Note: the PDK is modified. The flow below ran on ASAP7 with modified .lib files, in which the cells' delays, pin capacitances and power were randomly rescaled. The results are therefore not those of the original ASAP7. The other PDK files (.lef, .gds, wire RC) are unchanged.

`config.mk`:
```
export PLATFORM = asap7
export DESIGN_NAME = bitty_sequencer
export DESIGN_NICKNAME = d
export VERILOG_FILES = /design/src/rtl/bitty_sequencer.sv
export SDC_FILE = /design/constraint.sdc
export NUM_CORES = 1
export LEC_CHECK = 0
export BUFFER_PORTS_ARGS = -buffer_cell BUFx2_ASAP7_75t_R
export CAP_MARGIN = 15
export CORE_MARGIN = 1.2
export CORE_UTILIZATION = 52
export CORNER = TC
export CTS_CLUSTER_DIAMETER = 15
export DETAILED_ROUTE_END_ITERATION = 10
export PLACE_DENSITY = 0.81
export SLEW_MARGIN = 40
export SYNTH_ARGS = -nofsm -noshare
export SYNTH_HDL_FRONTEND = slang
export SYNTH_SLANG_ARGS = --single-unit
export TC_NLDM_LIB_FILES = /design/modified/asap7sc7p5t_AO_RVT_TT_nldm_211120.lib /design/modified/asap7sc7p5t_INVBUF_RVT_TT_nldm_220122.lib /design/modified/asap7sc7p5t_OA_RVT_TT_nldm_211120.lib /design/modified/asap7sc7p5t_SIMPLE_RVT_TT_nldm_211120.lib /design/modified/asap7sc7p5t_SEQ_RVT_TT_nldm_220123.lib
```
`constraint.sdc`:
```
# times in ps, capacitances in fF
create_clock -name clk -period 380 [get_ports clk]
set_input_delay 57 -clock clk [delete_from_list [all_inputs] [get_ports clk]]
set_output_delay 57 -clock clk [all_outputs]
set_load 2 [all_outputs]
```
`src/rtl/bitty_sequencer.sv`:
```
// bitty_sequencer: multi-cycle instruction sequencer for BittyPro.
// It fetches one instruction over a valid/ready handshake, then walks the
// datapath through operand-X load, operand-Y/ALU, writeback and retire phases.
module bitty_sequencer #(
  parameter int INST_W = 16,
  parameter int NREG   = 8,
  parameter int CNT_W  = 16
) (
  input  logic              clk,
  input  logic              reset,
  input  logic              run,
  input  logic [INST_W-1:0] inst_in,
  input  logic              inst_valid,
  output logic              inst_ready,
  output logic [INST_W-1:0] inst,
  output logic              number,
  output logic              en_s,
  output logic              en_c,
  output logic [NREG-1:0]   en_rx,
  output logic              busy,
  output logic              done,
  output logic [CNT_W-1:0]  retired
);

  localparam int IDX_W = $clog2(NREG);

  typedef enum logic [2:0] {
    IDLE,
    FETCH,
    LOAD_X,
    LOAD_Y,
    WRITE,
    RETIRE
  } state_t;

  state_t            state;
  state_t            state_next;
  logic              accept;
  logic [IDX_W-1:0]  dest;

  // A transfer happens only in FETCH while the source offers a word.
  assign accept = (state == FETCH) && inst_valid;

  // Destination register index sits in the top bits of the instruction.
  assign dest = inst[INST_W-1 -: IDX_W];

  // State register.
  always_ff @(posedge clk or posedge reset) begin
    if (reset) begin
      state <= IDLE;
    end else begin
      state <= state_next;
    end
  end

  // Next-state logic; an all-zero word is a NOP and skips straight to retire.
  always_comb begin
    state_next = state;
    unique case (state)
      IDLE: begin
        if (run) state_next = FETCH;
      end
      FETCH: begin
        if (accept) begin
          state_next = (inst_in == '0) ? RETIRE : LOAD_X;
        end else if (!run) begin
          state_next = IDLE;
        end
      end
      LOAD_X: state_next = LOAD_Y;
      LOAD_Y: state_next = WRITE;
      WRITE:  state_next = RETIRE;
      RETIRE: state_next = run ? FETCH : IDLE;
      default: state_next = IDLE;
    endcase
  end

  // Instruction register: loads on a handshake and otherwise holds.
  always_ff @(posedge clk or posedge reset) begin
    if (reset) begin
      inst <= '0;
    end else if (accept) begin
      inst <= inst_in;
    end
  end

  // Retired-instruction counter, wrapping naturally at its width.
  always_ff @(posedge clk or posedge reset) begin
    if (reset) begin
      retired <= '0;
    end else if (state == RETIRE) begin
      retired <= retired + 1'b1;
    end
  end

  // Output decode from registered state and instruction only.
  always_comb begin
    inst_ready = 1'b0;
    number     = 1'b0;
    en_s       = 1'b0;
    en_c       = 1'b0;
    en_rx      = '0;
    busy       = (state != IDLE);
    done       = 1'b0;
    unique case (state)
      IDLE:   ;
      FETCH:  inst_ready = 1'b1;
      LOAD_X: begin
        number = 1'b1;
        en_s   = 1'b1;
      end
      LOAD_Y: en_c = 1'b1;
      WRITE: begin
        for (int unsigned i = 0; i < NREG; i++) begin
          en_rx[i] = (dest == i[IDX_W-1:0]);
        end
      end
      RETIRE: done = 1'b1;
      default: ;
    endcase
  end

endmodule
```
`asap7_excerpts/config.mk`:
```
# Some lines of asap7/config.mk
# The design's config.mk overrides what is set with ?=.
export DONT_USE_CELLS          = *x1p*_ASAP7* *xp*_ASAP7*
export DONT_USE_CELLS          += SDF* ICG*
export PLACE_DENSITY ?= 0.60
export MIN_ROUTING_LAYER       ?= M2
export MIN_CLK_ROUTING_LAYER   ?= M4
export MAX_ROUTING_LAYER       ?= M7
```
`asap7_excerpts/tech.lef`:
```
# Some lines of asap7/lef/asap7_tech_1x_201209.lef
LAYER M1
  TYPE ROUTING ;
  DIRECTION VERTICAL ;
  PITCH 0.036 ;
  WIDTH 0.018 ;
END M1
LAYER M2
  TYPE ROUTING ;
  DIRECTION HORIZONTAL ;
  WIDTH 0.018 ;
  PITCH 0.045 0.036 ;
END M2
LAYER M3
  TYPE ROUTING ;
  DIRECTION VERTICAL ;
  PITCH 0.036 ;
  WIDTH 0.018 ;
END M3
LAYER M4
  TYPE ROUTING ;
  DIRECTION HORIZONTAL ;
  PITCH 0.048 ;
  WIDTH 0.024 ;
END M4
LAYER M5
  TYPE ROUTING ;
  DIRECTION VERTICAL ;
  PITCH 0.048 ;
  WIDTH 0.024 ;
END M5
LAYER M6
  TYPE ROUTING ;
  DIRECTION HORIZONTAL ;
  PITCH 0.064 ;
  WIDTH 0.032 ;
END M6
LAYER M7
  TYPE ROUTING ;
  DIRECTION VERTICAL ;
  PITCH 0.064 ;
  WIDTH 0.032 ;
  TYPE ROUTING ;
  DIRECTION VERTICAL ;
END M7
# Some lines of asap7/lef/asap7sc7p5t_28_R_1x_220121a.lef
SITE asap7sc7p5t
  CLASS CORE ;
  SIZE 0.054 BY 0.270 ;
END asap7sc7p5t
```
`asap7_excerpts/setRC.tcl`:
```
# Some lines of asap7/setRC.tcl
# Resistance in kohm and capacitance in fF, per um of wire. Final timing uses extracted values instead.
set_layer_rc -layer M2 -resistance 4.62311E-02 -capacitance 1.84542E-01
set_layer_rc -layer M3 -resistance 3.63251E-02 -capacitance 1.53955E-01
set_layer_rc -layer M4 -resistance 2.03083E-02 -capacitance 1.89434E-01
set_layer_rc -layer M5 -resistance 1.93005E-02 -capacitance 1.71593E-01
set_layer_rc -layer M6 -resistance 1.18619E-02 -capacitance 1.76146E-01
set_layer_rc -layer M7 -resistance 1.25311E-02 -capacitance 1.47030E-01
set_wire_rc -signal -resistance 3.23151E-02 -capacitance 1.73323E-01
set_wire_rc -clock -resistance 5.13971E-02 -capacitance 1.44549E-01
```
`asap7_excerpts/modified/cells.lib`:
```
/* modified .lib (not the original values) */
/* Excerpt of the modified library that the flow read. Cells: for some kinds of gate, the type with
   the most total area after synthesis of run 1. Some cells of the worst setup path after layout of
   run 1 are included. Delay tables are given for some arcs of that path, cut to the rows and
   columns near its slews and loads. Of an arc's conditions, only those that set its delay on the
   path are kept. The other tables are samples, cut to their first index points. Units and nominal
   conditions, the same in each file, are given once. Other cells, attributes and tables are
   omitted. */
/* /design/modified/asap7sc7p5t_AO_RVT_TT_nldm_211120.lib (modified) */
library (asap7sc7p5t_AO_RVT_TT_nldm_211120) {
  delay_model : table_lookup;
  capacitive_load_unit (1,ff);
  leakage_power_unit : "1pW";
  time_unit : "1ps";
  voltage_unit : "1V";
  input_threshold_pct_fall : 50;
  input_threshold_pct_rise : 50;
  nom_voltage : 0.7;
  output_threshold_pct_fall : 50;
  output_threshold_pct_rise : 50;
  slew_lower_threshold_pct_fall : 10;
  slew_lower_threshold_pct_rise : 10;
  slew_upper_threshold_pct_fall : 90;
  slew_upper_threshold_pct_rise : 90;
  lu_table_template (delay_template_7x7_x1) {
    variable_1 : input_net_transition;
    variable_2 : total_output_net_capacitance;
  }
  cell (AO32x1_ASAP7_75t_R) {
    area : 0.11664;
    leakage_power () {
      value : 86.832;
    }
    pin (Y) {
      direction : output;
      function : "(A1 * A2 * A3) + (B1 * B2)";
      max_capacitance : 46.08;
      timing () {
        related_pin : "A1";
        timing_sense : positive_unate;
        timing_type : combinational;
        cell_rise (delay_template_7x7_x1) {
          index_1 ("5, 10");
          index_2 ("0.72, 1.44, 2.88");
          values ( \
            "18.9963, 22.1469, 27.667", \
            "20.1065, 23.3032, 28.8212" \
          );
        }
      }
    }
    pin (A1) {
      direction : input;
      capacitance : 0.406943;
      rise_capacitance : 0.403794;
      fall_capacitance : 0.406943;
    }
    pin (A2) {
      direction : input;
      capacitance : 0.337666;
      rise_capacitance : 0.337666;
      fall_capacitance : 0.334677;
    }
    pin (A3) {
      direction : input;
      capacitance : 0.376915;
      rise_capacitance : 0.376915;
      fall_capacitance : 0.373451;
    }
    pin (B1) {
      direction : input;
      capacitance : 0.358871;
      rise_capacitance : 0.358871;
      fall_capacitance : 0.35886;
    }
    pin (B2) {
      direction : input;
      capacitance : 0.324918;
      rise_capacitance : 0.324918;
      fall_capacitance : 0.320334;
    }
  }
}
/* /design/modified/asap7sc7p5t_INVBUF_RVT_TT_nldm_220122.lib (modified) */
library (asap7sc7p5t_INVBUF_RVT_TT_nldm_211120) {
  lu_table_template (delay_template_7x7_x1) {
    variable_1 : input_net_transition;
    variable_2 : total_output_net_capacitance;
  }
  power_lut_template (power_template_7x7_x1) {
    variable_1 : input_transition_time;
    variable_2 : total_output_net_capacitance;
  }
  cell (BUFx2_ASAP7_75t_R) {
    area : 0.0729;
    leakage_power () {
      value : 130.969;
    }
    pin (Y) {
      direction : output;
      function : "A";
      max_capacitance : 92.16;
      timing () {
        related_pin : "A";
        timing_sense : positive_unate;
        timing_type : combinational;
        cell_rise (delay_template_7x7_x1) {
          index_1 ("5, 10, 20");
          index_2 ("1.44, 2.88, 5.76");
          values ( \
            "17.4819, 20.9046, 27.0723", \
            "19.317, 22.6678, 28.9485", \
            "22.6519, 26.0253, 32.1658" \
          );
        }
      }
    }
    pin (A) {
      direction : input;
      capacitance : 0.443452;
      rise_capacitance : 0.443452;
      fall_capacitance : 0.443411;
    }
  }
  cell (INVx1_ASAP7_75t_R) {
    area : 0.04374;
    leakage_power () {
      value : 59.3442;
    }
    pin (Y) {
      direction : output;
      function : "!A";
      max_capacitance : 46.08;
      timing () {
        related_pin : "A";
        timing_sense : negative_unate;
        timing_type : combinational;
        cell_rise (delay_template_7x7_x1) {
          index_1 ("5, 10");
          index_2 ("0.72, 1.44");
          values ( \
            "5.80201, 8.26665", \
            "7.30746, 9.75736" \
          );
        }
      }
      internal_power () {
        related_pin : "A";
        rise_power (power_template_7x7_x1) {
          index_1 ("5, 10");
          index_2 ("0.72, 1.44, 2.88");
          values ( \
            "0.158049, 0.162184, 0.164978", \
            "0.151108, 0.155009, 0.156204" \
          );
        }
      }
    }
    pin (A) {
      direction : input;
      capacitance : 0.421551;
      rise_capacitance : 0.421551;
      fall_capacitance : 0.42136;
    }
  }
}
/* /design/modified/asap7sc7p5t_OA_RVT_TT_nldm_211120.lib (modified) */
library (asap7sc7p5t_OA_RVT_TT_nldm_211120) {
  lu_table_template (delay_template_7x7_x1) {
    variable_1 : input_net_transition;
    variable_2 : total_output_net_capacitance;
  }
  power_lut_template (power_template_7x7_x1) {
    variable_1 : input_transition_time;
    variable_2 : total_output_net_capacitance;
  }
  cell (OA21x2_ASAP7_75t_R) {
    area : 0.10206;
    leakage_power () {
      value : 195.604;
    }
    pin (Y) {
      direction : output;
      function : "(A1 * B) + (A2 * B)";
      max_capacitance : 92.16;
      timing () {
        related_pin : "A1";
        timing_sense : positive_unate;
        timing_type : combinational;
        cell_rise (delay_template_7x7_x1) {
          index_1 ("5, 10, 20");
          index_2 ("1.44, 2.88");
          values ( \
            "18.09, 21.2529", \
            "19.3944, 22.5551", \
            "22.2334, 25.3462" \
          );
        }
      }
      internal_power () {
        related_pin : "B";
        when : "(!A1 * A2)";
        rise_power (power_template_7x7_x1) {
          index_1 ("5, 10");
          index_2 ("1.44, 2.88, 5.76");
          values ( \
            "0.187079, 0.196119, 0.205292", \
            "0.183091, 0.191859, 0.201265" \
          );
        }
      }
    }
    pin (A1) {
      direction : input;
      capacitance : 0.538043;
      rise_capacitance : 0.530731;
      fall_capacitance : 0.538043;
    }
    pin (A2) {
      direction : input;
      capacitance : 0.567344;
      rise_capacitance : 0.566406;
      fall_capacitance : 0.567344;
    }
    pin (B) {
      direction : input;
      capacitance : 0.555474;
      rise_capacitance : 0.555474;
      fall_capacitance : 0.548158;
    }
  }
}
/* /design/modified/asap7sc7p5t_SIMPLE_RVT_TT_nldm_211120.lib (modified) */
library (asap7sc7p5t_SIMPLE_RVT_TT_nldm_211120) {
  lu_table_template (delay_template_7x7_x1) {
    variable_1 : input_net_transition;
    variable_2 : total_output_net_capacitance;
  }
  cell (AND3x1_ASAP7_75t_R) {
    area : 0.08748;
    leakage_power () {
      value : 130.988;
    }
    pin (Y) {
      direction : output;
      function : "(A * B * C)";
      max_capacitance : 46.08;
      timing () {
        related_pin : "A";
        timing_sense : positive_unate;
        timing_type : combinational;
        cell_rise (delay_template_7x7_x1) {
          index_1 ("5, 10, 20");
          index_2 ("0.72, 1.44");
          values ( \
            "23.8745, 27.9973", \
            "25.2869, 29.4613", \
            "28.411, 32.4653" \
          );
        }
      }
    }
    pin (A) {
      direction : input;
      capacitance : 0.448214;
      rise_capacitance : 0.447718;
      fall_capacitance : 0.448214;
    }
    pin (B) {
      direction : input;
      capacitance : 0.420291;
      rise_capacitance : 0.420291;
      fall_capacitance : 0.411237;
    }
    pin (C) {
      direction : input;
      capacitance : 0.41974;
      rise_capacitance : 0.41974;
      fall_capacitance : 0.409851;
    }
  }
  cell (NAND2x1_ASAP7_75t_R) {
    area : 0.08748;
    leakage_power () {
      value : 86.6737;
    }
    pin (Y) {
      direction : output;
      function : "(!A) + (!B)";
      max_capacitance : 46.08;
      timing () {
        related_pin : "A";
        timing_sense : negative_unate;
        timing_type : combinational;
        cell_rise (delay_template_7x7_x1) {
          index_1 ("5, 10, 20");
          index_2 ("0.72, 1.44");
          values ( \
            "13.1789, 16.9435", \
            "15.3575, 19.2456", \
            "20.0034, 23.8182" \
          );
        }
      }
    }
    pin (A) {
      direction : input;
      capacitance : 0.782245;
      rise_capacitance : 0.782245;
      fall_capacitance : 0.753637;
    }
    pin (B) {
      direction : input;
      capacitance : 0.782361;
      rise_capacitance : 0.781186;
      fall_capacitance : 0.782361;
    }
  }
  cell (NOR2x1_ASAP7_75t_R) {
    area : 0.08748;
    leakage_power () {
      value : 91.0897;
    }
    pin (Y) {
      direction : output;
      function : "(!A * !B)";
      max_capacitance : 46.08;
      timing () {
        related_pin : "A";
        timing_sense : negative_unate;
        timing_type : combinational;
        cell_rise (delay_template_7x7_x1) {
          index_1 ("5, 10, 20");
          index_2 ("0.72, 1.44, 2.88");
          values ( \
            "11.4902, 14.9637, 21.8065", \
            "13.3517, 16.8526, 23.731", \
            "16.3073, 20.2029, 27.1182" \
          );
        }
      }
    }
    pin (A) {
      direction : input;
      capacitance : 0.961306;
      rise_capacitance : 0.925193;
      fall_capacitance : 0.961306;
    }
    pin (B) {
      direction : input;
      capacitance : 0.976493;
      rise_capacitance : 0.976493;
      fall_capacitance : 0.974122;
    }
  }
  cell (OR2x2_ASAP7_75t_R) {
    area : 0.08748;
    pin (Y) {
      direction : output;
      function : "(A) + (B)";
      max_capacitance : 92.16;
      timing () {
        related_pin : "B";
        timing_sense : positive_unate;
        timing_type : combinational;
        cell_fall (delay_template_7x7_x1) {
          index_1 ("20, 40");
          index_2 ("1.44, 2.88, 5.76");
          values ( \
            "35.5182, 39.9699, 47.3789", \
            "43.2459, 47.7645, 55.2111" \
          );
        }
      }
    }
    pin (A) {
      direction : input;
      capacitance : 0.461112;
      rise_capacitance : 0.450867;
      fall_capacitance : 0.461112;
    }
    pin (B) {
      direction : input;
      capacitance : 0.473895;
      rise_capacitance : 0.473895;
      fall_capacitance : 0.472799;
    }
  }
  cell (OR4x1_ASAP7_75t_R) {
    area : 0.10206;
    leakage_power () {
      value : 88.8269;
    }
    pin (Y) {
      direction : output;
      function : "(A) + (B) + (C) + (D)";
      max_capacitance : 46.08;
    }
    pin (A) {
      direction : input;
      capacitance : 0.542519;
      rise_capacitance : 0.542519;
      fall_capacitance : 0.539173;
    }
    pin (B) {
      direction : input;
      capacitance : 0.502188;
      rise_capacitance : 0.492377;
      fall_capacitance : 0.502188;
    }
    pin (C) {
      direction : input;
      capacitance : 0.498477;
      rise_capacitance : 0.488696;
      fall_capacitance : 0.498477;
    }
    pin (D) {
      direction : input;
      capacitance : 0.516181;
      rise_capacitance : 0.504861;
      fall_capacitance : 0.516181;
    }
  }
  cell (OR5x1_ASAP7_75t_R) {
    area : 0.11664;
    pin (Y) {
      direction : output;
      function : "(A) + (B) + (C) + (D) + (E)";
      max_capacitance : 46.08;
      timing () {
        related_pin : "E";
        timing_sense : positive_unate;
        timing_type : combinational;
        cell_fall (delay_template_7x7_x1) {
          index_1 ("20, 40, 80, 160");
          index_2 ("0.72, 1.44, 2.88, 5.76, 11.52");
          values ( \
            "62.9392, 68.8232, 78.287, 93.7041, 120.395", \
            "67.139, 73.0408, 82.4912, 97.9064, 124.587", \
            "73.4404, 79.4513, 89.0337, 104.591, 131.381", \
            "81.5325, 87.8201, 97.6876, 113.605, 140.906" \
          );
        }
      }
    }
    pin (A) {
      direction : input;
      capacitance : 0.470162;
      rise_capacitance : 0.470162;
      fall_capacitance : 0.46892;
    }
    pin (B) {
      direction : input;
      capacitance : 0.427397;
      rise_capacitance : 0.416922;
      fall_capacitance : 0.427397;
    }
    pin (C) {
      direction : input;
      capacitance : 0.425885;
      rise_capacitance : 0.41511;
      fall_capacitance : 0.425885;
    }
    pin (D) {
      direction : input;
      capacitance : 0.426459;
      rise_capacitance : 0.415907;
      fall_capacitance : 0.426459;
    }
    pin (E) {
      direction : input;
      capacitance : 0.460409;
      rise_capacitance : 0.449093;
      fall_capacitance : 0.460409;
    }
  }
  cell (TIEHIx1_ASAP7_75t_R) {
    area : 0.04374;
    leakage_power () {
      value : 1.13111;
    }
    pin (H) {
      direction : output;
      function : "1";
    }
  }
  cell (XNOR2x2_ASAP7_75t_R) {
    area : 0.16038;
    leakage_power () {
      value : 201.056;
    }
    pin (Y) {
      direction : output;
      function : "(A * B) + (!A * !B)";
      max_capacitance : 92.16;
      timing () {
        related_pin : "B";
        timing_sense : negative_unate;
        timing_type : combinational;
        when : "!A";
        cell_rise (delay_template_7x7_x1) {
          index_1 ("10, 20, 40");
          index_2 ("1.44, 2.88, 5.76");
          values ( \
            "34.4954, 38.3006, 45.2698", \
            "37.9578, 41.7918, 48.7626", \
            "43.696, 47.5266, 54.4945" \
          );
        }
      }
    }
    pin (A) {
      direction : input;
      capacitance : 0.690585;
      rise_capacitance : 0.687559;
      fall_capacitance : 0.690585;
    }
    pin (B) {
      direction : input;
      capacitance : 0.667647;
      rise_capacitance : 0.667647;
      fall_capacitance : 0.593397;
    }
  }
}
/* /design/modified/asap7sc7p5t_SEQ_RVT_TT_nldm_220123.lib (modified) */
library (asap7sc7p5t_SEQ_RVT_TT_nldm_220123) {
  lu_table_template (delay_template_7x7) {
    variable_1 : input_net_transition;
    variable_2 : total_output_net_capacitance;
  }
  power_lut_template (passive_power_template_7x1) {
    variable_1 : input_transition_time;
  }
  cell (DFFASRHQNx1_ASAP7_75t_R) {
    area : 0.37908;
    leakage_power () {
      value : 403.977;
    }
    pin (QN) {
      direction : output;
      function : "IQN";
      max_capacitance : 46.08;
      timing () {
        related_pin : "CLK";
        timing_sense : non_unate;
        timing_type : rising_edge;
        cell_fall (delay_template_7x7) {
          index_1 ("20, 40, 80");
          index_2 ("1.44, 2.88, 5.76");
          values ( \
            "56.263, 64.3525, 76.3066", \
            "61.3049, 69.3968, 81.3544", \
            "68.6191, 76.7133, 88.6742" \
          );
        }
      }
    }
    pin (CLK) {
      direction : input;
      capacitance : 0.41198;
      rise_capacitance : 0.41198;
      fall_capacitance : 0.410375;
      internal_power () {
        when : "(!D * !RESETN * !SETN * !QN)";
        rise_power (passive_power_template_7x1) {
          index_1 ("5, 10, 20");
          values ( \
            "0.267014, 0.264108, 0.259228" \
          );
        }
      }
    }
    pin (D) {
      direction : input;
      capacitance : 0.499894;
      rise_capacitance : 0.499894;
      fall_capacitance : 0.497292;
    }
    pin (RESETN) {
      direction : input;
      capacitance : 0.658413;
      rise_capacitance : 0.658413;
      fall_capacitance : 0.656218;
    }
    pin (SETN) {
      direction : input;
      capacitance : 0.960711;
      rise_capacitance : 0.958744;
      fall_capacitance : 0.960711;
    }
    ff (IQN,IQNN) {
      clear : "!SETN";
      clocked_on : "CLK";
      next_state : "!D";
      preset : "!RESETN";
    }
  }
}
```
The following results are with the modified .lib, not the original.
Word level (Yosys, flattened, before mapping) --
Cells that the tools add are included.
Cells by class: add/subtract/negate cells 1, multipliers 0, div/mod/pow operators 0, $lt $le $gt $ge 0, equality and inequality tests 14, shift operators 0, muxes and demuxes 11, bitwise gates (word level) 0, reduce and logical (&&, ||, !) cells 6
Operator list (count):
- == test 3 bit (second input constant) | 6
- case mux 3 bit (6 select lines) | 1
- adder 16 x 1 -> 16 bit (second input constant) | 1
- logical NOT 16 bit | 1
- == test 3 x 2 -> 1 bit (second input constant) | 4
- two-way mux 3 bit | 4
- two-way mux 8 bit | 1
- == test 3 x 1 -> 1 bit (second input constant) | 2
- logical NOT 3 bit | 2
- two-way mux 1 bit | 5
- inequality test 3 bit (second input constant) | 1
- nonzero test 3 bit | 1
- inequality test 2 bit (second input constant) | 1
- AND reduction 2 bit | 1
- logical AND 1 bit | 1
Storage, ports and cells: bits in registers 35, bits in latches 0, bits in writable memories 0, memory bits (read-only) 0, input bits 20, output and inout bits 46, word-level logic and storage cells 35, memories 0

Depth between registers and ports, before layout --
Gate-level depths: netlist of run 1.
depth in word-level cells 4, gate-level depth with buffers 7, gate-level depth less buffers 4

Worst setup path after synthesis of run 1 --
No wires, ideal clock.
kind reg-to-reg, start register state[2], end register retired[14], library setup time 23.5 ps, data arrival time 268.6 ps, data required time 356.5 ps, setup slack 87.9 ps, cell stages (with the launch flop) 7, buffers on the path 2, clock period less this slack 292.1 ps, cell sequence DFFASRHQNx1 BUFx6f OR2x2 OR5x1 BUFx6f OR5x1 XNOR2x1
Between the ends: longest elaborated chain between the ends 1
RTL lines:
- start, declared | RTL line 36 | state_t state;
- start signal, assigned | RTL line 52 | state <= state_next;
- == test 3 bit | RTL line 91 | end else if (state == RETIRE) begin
- end signal, assigned | RTL line 92 | retired <= retired + 1'b1;
- end, declared | RTL line 22 | output logic [CNT_W-1:0] retired
Every way passes these cells. A chain may end at the register's enable or synchronous reset.

Final worst setup path of run 1 --
start register retired[3], end register retired[9]
Between the ends: longest elaborated chain between the ends 1
RTL lines (RTL line):
- adder 16 x 1 -> 16 bit | 92
Every way passes these cells.

Use of the excerpt's cells after synthesis of run 1 --
Cells by type:
- DFFASRHQNx1 | count 35, area of all instances 13.268 sq um
- INVx1 | count 40, area of all instances 1.750 sq um
- OA21x2 | count 17, area of all instances 1.735 sq um
- NAND2x1 | count 17, area of all instances 1.487 sq um
- XNOR2x2 | count 8, area of all instances 1.283 sq um
- OR4x1 | count 11, area of all instances 1.123 sq um
- AND3x1 | count 11, area of all instances 0.962 sq um
- BUFx2 | count 11, area of all instances 0.802 sq um
- OR2x2 | count 6, area of all instances 0.525 sq um
- OR5x1 | count 4, area of all instances 0.467 sq um
- NOR2x1 | count 4, area of all instances 0.350 sq um
- AO32x1 | count 2, area of all instances 0.233 sq um
- TIEHIx1 | count 1, area of all instances 0.044 sq um
- types not in the excerpt (7) | count 28, area of all instances 3.120 sq um
- all cells | count 195, area of all instances 27.148 sq um

Cell delays on the worst setup path of the routed design of run 1 --
Loads are pin plus wire capacitance. Wire resistance can move a delay away from a plain table lookup.
Start of the path: kind reg-to-reg, launch clock arrival 48.7 ps
Arc by arc:
- DFFASRHQNx1 | timing arc CLK -> QN, transitions rise -> fall, wire delay to the input 0.0 ps, input transition 27.5 ps, fanout 3, load capacitance 2.37 fF, cell delay 63.3 ps
- OR2x2 | timing arc B -> Y, transitions fall -> fall, wire delay to the input 0.1 ps, input transition 31.2 ps, fanout 4, load capacitance 2.66 fF, cell delay 43.6 ps
- OR5x1 | timing arc E -> Y, transitions fall -> fall, wire delay to the input 0.2 ps, input transition 20.6 ps, fanout 11, load capacitance 7.50 fF, cell delay 101.2 ps
- OR5x1 | timing arc E -> Y, transitions fall -> fall, wire delay to the input 0.9 ps, input transition 84.5 ps, fanout 1, load capacitance 0.67 fF, cell delay 73.4 ps
- XNOR2x2 | timing arc B -> Y, transitions fall -> rise, wire delay to the input 0.0 ps, input transition 20.9 ps, fanout 1, load capacitance 0.57 fF, cell delay 35.9 ps
At the end point: data arrival time 367.4 ps, data required time 415.5 ps, setup slack 48.1 ps

The following results are with the modified .lib, not the original.
==> impl_metrics.csv, run 1 <==
group,metric,value,unit
power_and_ir_drop,p_switching,159,uW
logic_synthesis,synthTopCellsByArea,"DFFASRHQNx1 (49%), INVx1 (6.4%), OA21x2 (6.4%)",
power_and_ir_drop,p_leak,27.3,nW
logic_synthesis,synth_top_cell_by_area,"DFFASRHQNx1",
clock_network,cts_tree,"built",
status,status,"complete, no violations",
power_and_ir_drop,intPower,272,uW
global_routing,track_usage,7.01,%
timing,setup-violations-final,0,
logic_synthesis,ys_warn_count,1,
timing,worst_pin_slew,113,ps
floorplanning,chipWidth,9.63,um
logic_synthesis,synth_top_area_share,48.9,%
cells_and_area,most-common-layout-cells,"BUFx2 (70), INVx1 (41), DFFASRHQNx1 (35), TIEHIx1 (35)",
floorplanning,core_area,50.4,um2
clock_network,root_buffer,"BUFx2",
min_path,min_path_type,"in2reg",
power_and_ir_drop,p_comb_share,50.3,%
placed_design,hpwl,395,um
timing,fmaxAchievable,3010,MHz
floorplanning,io_pins,66,
worst_setup_path,worst_ep_required_time,415,ps
worst_setup_path,crit_type,"reg2reg",
logic_synthesis,syn_area,27.1,um2
logic_synthesis,seq_area_frac_synth,48.9,%
logic_synthesis,ys_types,20,
logic_synthesis,syn_inst,195,
worst_setup_path,cp-start-kind,"flop",
cells_and_area,antenna_cells,0,
clock_network,cts.path.max_buffers,2,
timing,hold_viol,0,
power_and_ir_drop,switching_share,36.9,%
logic_synthesis,ys_ff_latch,35,
power_and_ir_drop,p_clk_share,10.9,%
floorplanning,die_h,9.63,um
route,drtIter0Drc,28,
placed_design,placed_area,33.9,um2
timing,max_slew_margin,64.8,%
power_and_ir_drop,cellPowerDensity,12500,nW/um2
job,maxCapViolCount,0,
timing,finClkSkew,4.82,ps
floorplanning,rows,26,
clock_network,cts_hold_buf,0,
worst_setup_path,worst-path-max-fanout,11,
timing,finalCritPeriodShare,87.3,%
global_routing,grt_start_max_net_pins,36,
worst_setup_path,arrival,367,ps
route,wl,510,um
floorplanning,die_area,92.6,um2
cells_and_area,final_common_cell,"BUFx2",
global_routing,grt_pass1_wl,828,um
worst_setup_path,endpoint_kind,"flop",
placed_design,port_buffers,65,
timing,fin_crit,332,ps
cells_and_area,layout-drive-gt1-share,38.8,%
clock_network,cts_setup_buffers,0,
route,first_pass_iters,3,
clock_network,cts_inserted_buffers,5,
clock_network,insertion_delay,50,ps
clock_network,post_cts_resized,0,
clock_network,path_clk_slew,30,ps
power_and_ir_drop,pwr-share-seq,38.8,%
timing,drv_slew,0,
route,route.vias.total,2004,
global_routing,grt_pass1_vias,1843,
clock_network,htreeDepth,2,
route,drc,0,
route,wl_per_cell,1.49,um
route,avgViaCountPerCell,5.84,
cells_and_area,final_area,34.5,um2
timing,rsz0062_at_grt,"false",
route,drtAntennaViolNets,0,
cells_and_area,final_nets,310,
global_routing,grt-ovfl-total,0,
floorplanning,start_util,53.8,%
cells_and_area,utilization,68.3,%
clock_network,clkSinkCount,35,
timing,timing.setup.tns,0,ps
placed_design,routabilityCongestion,0.539,
logic_synthesis,synth.avg_cell_area,0.139,um2
power_and_ir_drop,ir_drop,0.00236,V
cells_and_area,synthToLayoutAreaGrowth,26.9,%
timing,holdWs,24.8,ps
==> synth_stat cells <==
master	instances
OAI21x1	4
INVx1	40
AOI21x1	1
OR3x1	8
XNOR2x1	4
BUFx6f	3
NAND2x1	17
OR2x2	6
AO21x1	1
DFFASRHQNx1	35
TIEHIx1	1
XNOR2x2	8
AND2x2	7
AND3x1	11
AO32x1	2
NOR2x1	4
OR4x1	11
OR5x1	4
BUFx2	11
OA21x2	17
==> layout make-up <==
| type | instances | area (um2) |
|---|---|---|
| inverters | 40 | 1.76 |
| tie cells | 35 | 1.53 |
| flip-flops and latches | 35 | 13.3 |
| well taps | 52 | 1.52 |
| clock inverters | 3 | 0.160 |
| multi-input cells | 105 | 10.8 |
| repair buffers | 68 | 5.00 |
| clock buffers | 5 | 0.365 |
| fillers | 290 | 16.0 |
==> per-stage QoR <==
stage	power, mW	instances	setup slack [ps]
6_report	0.432	343	48.1
5_1_grt	0.451	343	37.1
4_1_cts	0.434	343	49.5
3_5_place_dp	0.388	335	52.8
3_3_place_gp	0.385	335	58.2
2_1_floorplan	0.342	229	87.9
==> layer usage <==
| layer | vias up | GRT usage (%) | routed length [um] |
|---|---|---|---|
| M2 | 1084 | 15.9 | 181 |
| M7 | - | 0 | 0 |
| M4 | 30 | 3.47 | 74 |
| M3 | 128 | 12.7 | 230 |
| M1 | 762 | - | - |
| M5 | 0 | 2.63 | 23 |
| M6 | 0 | 0 | 0 |
==> flip-flops by register name, summed over array words and instances (netlist names) <==
register	flops
inst	16
state	3
retired	16
==> path summary, 6_finish.rpt <==
check	start	to	slack, ps	cells after the start
max	retired[3]	retired[9]	48	4
min	inst_in[1]	inst[1]	25	2
max reg2reg	retired[3]	retired[9]	48	4
min reg2reg	retired[12]	retired[12]	59	2
max in group asynchronous	reset	state[1]	322	2
min in group asynchronous	reset	inst[2]	28	2
==> power by group through the flow <==
stage	registers (mW)	logic [mW]	clock network, mW
2_1_floorplan	0.164	0.177	0
3_3_place_gp	0.170	0.215	0
3_5_place_dp	0.171	0.217	0
4_1_cts	0.168	0.218	0.0477
5_1_grt	0.170	0.229	0.0515
6_report	0.168	0.217	0.0471
==> kinds of logic (layout without fill, tap and decap cells) <==
family	after synthesis	after routing	share of synthesized area, %
compound gates	25	25	9.72
flops	35	35	48.9
xor+xnor	12	12	7.30
buf+inv	54	116	11.0
simple gates	68	68	22.9
other cells	1	35	0.161
==> worst max-delay path: stages (launching register included) <==
cell         delay, ps
DFFASRHQNx1         63
OR2x2               44
OR5x1              101
OR5x1               73
XNOR2x2             36
(Power assumes the default switching activity.)
==> run 2, diff against run 1 <==
Settings changed: CORE_UTILIZATION 52 to 47, PLACE_DENSITY 0.81 to 0.78.
Clock period 380 ps to 290 ps, I/O delays scaled along.
The following results are with the modified .lib, not the original.
==> impl_metrics.csv, run 2 (synthesis results as in run 1) <==
group,metric,value,unit
timing,fin_crit,298,ps
cells_and_area,utilization,67.1,%
power_and_ir_drop,p_switching,217,uW
clock_network,cts_inserted_buffers,5,
clock_network,clkSinkCount,35,
worst_setup_path,endpoint_kind,"output port",
timing,hold_viol,0,
timing,finalCritPeriodShare,103,%
clock_network,cts_hold_buf,0,
worst_setup_path,cp-start-kind,"flop",
clock_network,insertion_delay,51,ps
timing,timing.setup.tns,-53.2,ps
clock_network,htreeDepth,2,
placed_design,hpwl,418,um
floorplanning,rows,27,
min_path,whs_path_depth,2,
global_routing,grt_start_max_net_pins,34,
timing,finClkSkew,4.77,ps
timing,setup-violations-final,12,
floorplanning,start_util,49.6,%
status,status,"complete, but fails checks",
power_and_ir_drop,p_clk_share,11.6,%
cells_and_area,final_common_cell,"BUFx2",
floorplanning,die_area,100,um2
global_routing,grt_use_m4,2.90,%
route,route.vias.total,2096,
status,violations,"setup timing",
power_and_ir_drop,switching_share,35.4,%
timing,fin_ws,-8.22,ps
cells_and_area,fin_cells,364,
clock_network,root_buffer,"BUFx2",
route,wl,550,um
cells_and_area,final_area,36.7,um2
placed_design,port_buffers,65,
placed_design,routabilityCongestion,0.533,
cells_and_area,nFillCells,302,
clock_network,cts_tree,"built",
cells_and_area,layout-drive-gt1-share,43.2,%
worst_setup_path,arrival,255,ps
floorplanning,core_area,54.7,um2
timing,worst_pin_slew,114,ps
placed_design,placed_area,34.8,um2
floorplanning,chipWidth,10,um
global_routing,grt-ovfl-total,0,
timing,max_slew_margin,64.3,%
cells_and_area,final_nets,329,
route,avgViaCountPerCell,5.76,
worst_setup_path,worst-path-max-fanout,4,
route,wl_per_cell,1.51,um
cells_and_area,most-common-layout-cells,"BUFx2 (62), INVx1 (39), DFFASRHQNx1 (35), TIEHIx1 (35), BUFx3 (25)",
global_routing,track_usage,6.92,%
timing,rsz0062_at_grt,"true",
route,drtIter0Drc,24,
global_routing,grt_pass1_wl,886,um
floorplanning,die_h,10,um
floorplanning,io_pins,66,
power_and_ir_drop,p_leak,31.7,nW
power_and_ir_drop,intPower,397,uW
clock_network,path_clk_slew,30,ps
route,drc,0,
placed_design,dp_cells,346,
cells_and_area,antenna_cells,0,
global_routing,busiest_layer,"M2",
global_routing,grt_pass1_vias,2025,
worst_setup_path,crit_type,"reg2out",
timing,fmaxAchievable,3350,MHz
power_and_ir_drop,p_comb_share,53.2,%
global_routing,m3_usage,13.5,%
min_path,min_path_type,"in2reg",
cells_and_area,top_regs,"inst (16), retired (16), state (3)",
worst_setup_path,r2r_cells,6,
global_routing,use_m2,14.4,%
timing,holdWs,9.81,ps
worst_setup_path,worst_ep_required_time,247,ps
timing,drv_slew,0,
power_and_ir_drop,pwr-share-seq,35.2,%
power_and_ir_drop,ir_drop,0.00334,V
job,maxCapViolCount,0,
power_and_ir_drop,cellPowerDensity,16700,nW/um2
route,drtAntennaViolNets,0,
route,first_pass_iters,2,
clock_network,cts.path.max_buffers,2,
cells_and_area,synthToLayoutAreaGrowth,35.3,%
-- run 2: changes by cell type in the layout (fill, tap and decap cells not counted), sizes merged --
cell,delta
BUF,+21
INV,-2
-- run 2: final cells by class --
class | count | area [um2] | area share, %
clock buffers | 7 | 0.598 | 1.63
clock inverters | 1 | 0.0437 | 0.119
tie cells | 35 | 1.53 | 4.17
multi-input cells | 105 | 10.8 | 29.5
flip-flops and latches | 35 | 13.3 | 36.1
repair buffers | 87 | 7.07 | 19.2
inverters | 40 | 1.81 | 4.92
well taps | 54 | 1.57 | 4.29
-- run 2: worst paths after layout --
check                         endpoint  slack [ps]   startpoint
min                            inst[1]          10   inst_in[1]
max reg2reg                 retired[7]          -6     state[2]
max in group asynchronous   retired[1]         190        reset
min in group asynchronous      inst[0]          16        reset
min reg2reg                retired[12]          61  retired[12]
max                           en_rx[1]          -8     state[2]
-- run 2: power by group through the flow --
| stage | logic (mW) | clock network, mW | registers, mW |
|---|---|---|---|
| 2_1_floorplan | 0.233 | 0 | 0.215 |
| 3_5_place_dp | 0.304 | 0 | 0.220 |
| 3_3_place_gp | 0.301 | 0 | 0.219 |
| 4_1_cts | 0.323 | 0.0723 | 0.216 |
| 5_1_grt | 0.343 | 0.0773 | 0.220 |
| 6_report | 0.326 | 0.0714 | 0.216 |
-- run 2: worst max-delay path, stage by stage, from the launching register on --
cell and delay (ps):
DFFASRHQNx1 59, BUFx6f 22, OR3x1 46, NOR2x1 26
AND3x1 32, BUFx3 20
-- run 2: routing by layer --
metal | up-vias | wire (um)
M1 | 797 | -
M2 | 1127 | 201
M3 | 139 | 264
M4 | 33 | 58
M5 | 0 | 26
M6 | 0 | 0
M7 | - | 0
-- run 2: what timing repair did --
item | in CTS | in global routing
endpoints found under the setup margin | 8 | 16
cloned | 1 | 0
resized for setup | 16 | 1
pin swaps | 8 | 9
setup buffers | 5 | 4
-- run 2: metrics by stage --
stage,setup WS [ps],total power [mW]
after floorplan,3.80,0.448
after global placement,13.0,0.520
after detailed placement,6.31,0.524
after CTS,-9.14,0.612
after global routing,-19.3,0.640
final,-8.22,0.614
==> run 3, diff against run 2 <==
--- a/config.mk
+++ b/config.mk
@@ -10,3 +10,3 @@
 export CORE_MARGIN = 1.2
-export CORE_UTILIZATION = 47
+export CORE_UTILIZATION = 30
 export CORNER = TC
@@ -14,3 +14,3 @@
 export DETAILED_ROUTE_END_ITERATION = 10
-export PLACE_DENSITY = 0.78
+export GPL_TIMING_DRIVEN = 0
 export SLEW_MARGIN = 40
--- a/constraint.sdc
+++ b/constraint.sdc
@@ -4,2 +4,2 @@
 set_output_delay 43.5 -clock clk [all_outputs]
-set_load 2 [all_outputs]
+set_load 10 [all_outputs]
The following results are with the modified .lib, not the original.
==> impl_metrics.csv, run 3 (synthesis results as in run 1) <==
group,metric,value,unit
route,drtIter0Drc,27,
worst_setup_path,reg2reg_slack,-7,ps
clock_network,cts_tree,"built",
timing,worst_pin_slew,118,ps
timing,setup-violations-final,18,
power_and_ir_drop,p_total,802,uW
power_and_ir_drop,ir_drop,0.00552,V
route,drtAntennaViolNets,0,
timing,fin_crit,305,ps
power_and_ir_drop,cellPowerDensity,21000,nW/um2
timing,fin_ws,-15.1,ps
power_and_ir_drop,p_comb_share,64.7,%
worst_setup_path,rr_startpoint,"state[0]",
route,route.vias.total,2051,
route,first_pass_iters,4,
global_routing,track_usage,5.26,%
floorplanning,die_h,11.9,um
status,status,"complete, but fails checks",
worst_setup_path,critical_path.max_stage_delay,55,ps
power_and_ir_drop,p_clk_share,8.9,%
timing,drv_slew,0,
timing,rsz0062_at_grt,"true",
power_and_ir_drop,switching_share,48.2,%
clock_network,insertion_delay,51,ps
cells_and_area,utilization,44.0,%
timing,finalCritPeriodShare,105,%
floorplanning,start_util,31.3,%
timing,max_slew_margin,63.3,%
power_and_ir_drop,intPower,416,uW
global_routing,grt_pass1_wl,949,um
cells_and_area,multi_input_area,10.9,um2
min_path,min_path_type,"in2reg",
timing,holdWs,9.94,ps
worst_setup_path,cpMostUsedCell,"BUFx6f",
clock_network,cts.path.max_buffers,2,
worst_setup_path,crit_type,"reg2out",
global_routing,grt_start_max_net_pins,36,
floorplanning,core_area,86.8,um2
worst_setup_path,path_cells,"BUFx6f > INVx4 > OR3x1 > NOR2x1 > AND3x1 > BUFx6f",
route,wl,599,um
clock_network,clkSinkCount,35,
timing,hold_viol,0,
clock_network,root_buffer,"BUFx2",
placed_design,routabilityCongestion,0.515,
cells_and_area,final_common_cell,"BUFx2",
route,avgViaCountPerCell,5.38,
status,violations,"setup timing",
placed_design,hpwl,446,um
worst_setup_path,slowest_stage,"DFFASRHQNx1",
worst_setup_path,arrival,262,ps
worst_setup_path,endpoint_kind,"output port",
cells_and_area,final_nets,332,
route,wl_per_cell,1.57,um
worst_setup_path,crit_start,"state[0]",
placed_design,port_buffers,65,
power_and_ir_drop,p_leak,34.2,nW
timing,timing.setup.tns,-157,ps
global_routing,grt_pass1_vias,2063,
cells_and_area,top_regs,"inst (16), retired (16), state (3)",
cells_and_area,nFillCells,470,
timing,fmaxAchievable,3280,MHz
clock_network,path_clk_slew,32,ps
worst_setup_path,r2r_cells,5,
worst_setup_path,rr_endpoint,"retired[9]",
timing,finClkSkew,4.09,ps
cells_and_area,synthToLayoutAreaGrowth,40.5,%
worst_setup_path,worst-path-max-fanout,5,
power_and_ir_drop,p_switching,387,uW
floorplanning,chipWidth,11.9,um
cells_and_area,antenna_cells,0,
worst_setup_path,worst_ep_required_time,247,ps
worst_setup_path,cp-start-kind,"flop",
route,drc,0,
cells_and_area,layout-drive-gt1-share,44.7,%
floorplanning,io_pins,66,
power_and_ir_drop,pwr-share-seq,26.4,%
floorplanning,die_area,142,um2
clock_network,htreeDepth,2,
floorplanning,rows,34,
cells_and_area,seq_area,13.3,um2
cells_and_area,most-common-layout-cells,"BUFx2 (64), INVx1 (37), DFFASRHQNx1 (35), TIEHIx1 (35)",
worst_setup_path,endpoint,"en_rx[0]",
global_routing,grt-ovfl-total,0,
job,maxCapViolCount,0,
clock_network,cts_inserted_buffers,5,
## run 3: changes by cell type in the layout (fill, tap and decap cells not counted), sizes merged
cell / delta
INV: +1
BUF: +2
## run 3: through the flow
step | worst slack (ps) | instance area, um2 | instances
5_1_grt | -28.6 | 38.1 | 381
3_3_place_gp | -6.32 | 35.4 | 362
2_1_floorplan | 2.56 | 28.6 | 229
4_1_cts | -18.3 | 37.5 | 379
3_5_place_dp | -7.44 | 35.4 | 362
6_report | -15.1 | 38.1 | 381
## run 3: routing by layer
layer	GRT usage (%)	routed length (um)
M3	10.3	279
M4	3.02	69
M6	0	0
M2	10.7	220
M7	0	0
M5	1.75	30
## run 3: power groups by stage
stage | Combinational (mW) | Clock [mW] | Sequential (mW)
2_1_floorplan | 0.394 | 0 | 0.215
3_3_place_gp | 0.472 | 0 | 0.219
3_5_place_dp | 0.473 | 0 | 0.220
4_1_cts | 0.500 | 0.0740 | 0.212
5_1_grt | 0.539 | 0.0783 | 0.215
6_report | 0.519 | 0.0714 | 0.212
## run 3: final cells by class
| class | count | area share [%] |
|---|---|---|
| timing repair buffer | 79 | 18.4 |
| inverter | 40 | 4.78 |
| clock inverter | 2 | 0.420 |
| tap | 68 | 5.20 |
| multi-input combinational | 105 | 28.5 |
| clock buffer | 6 | 1.26 |
| sequential | 35 | 34.8 |
| tie | 35 | 4.01 |
| buffer | 11 | 2.68 |
## run 3: critical path: cells and delay by family, from the launching register on
family | cells | cell delay [ps]
flip-flops | 1 | 55
buffers and inverters | 3 | 51
AND/OR/NAND/NOR | 3 | 102
## run 3: timing repair
item,4_1_cts,5_1_grt
resized for setup,32,17
pin swaps,10,5
gates cloned,1,0
endpoints found under the setup margin,18,22
setup buffers,8,6
hold buffers,0,0
## run 3: worst min-delay path by stage
| stage | from | to | slack [ps] | depth (start not counted) |
|---|---|---|---|---|
| after floorplan | inst_in[0] | inst[0] | 52 | 1 |
| after global placement | retired[12] | retired[12] | 60 | 2 |
| after detailed placement | retired[14] | retired[14] | 60 | 2 |
| after CTS | inst_in[1] | inst[1] | 6 | 2 |
| after global routing | inst_in[1] | inst[1] | 3 | 2 |
| final | inst_in[1] | inst[1] | 10 | 2 |
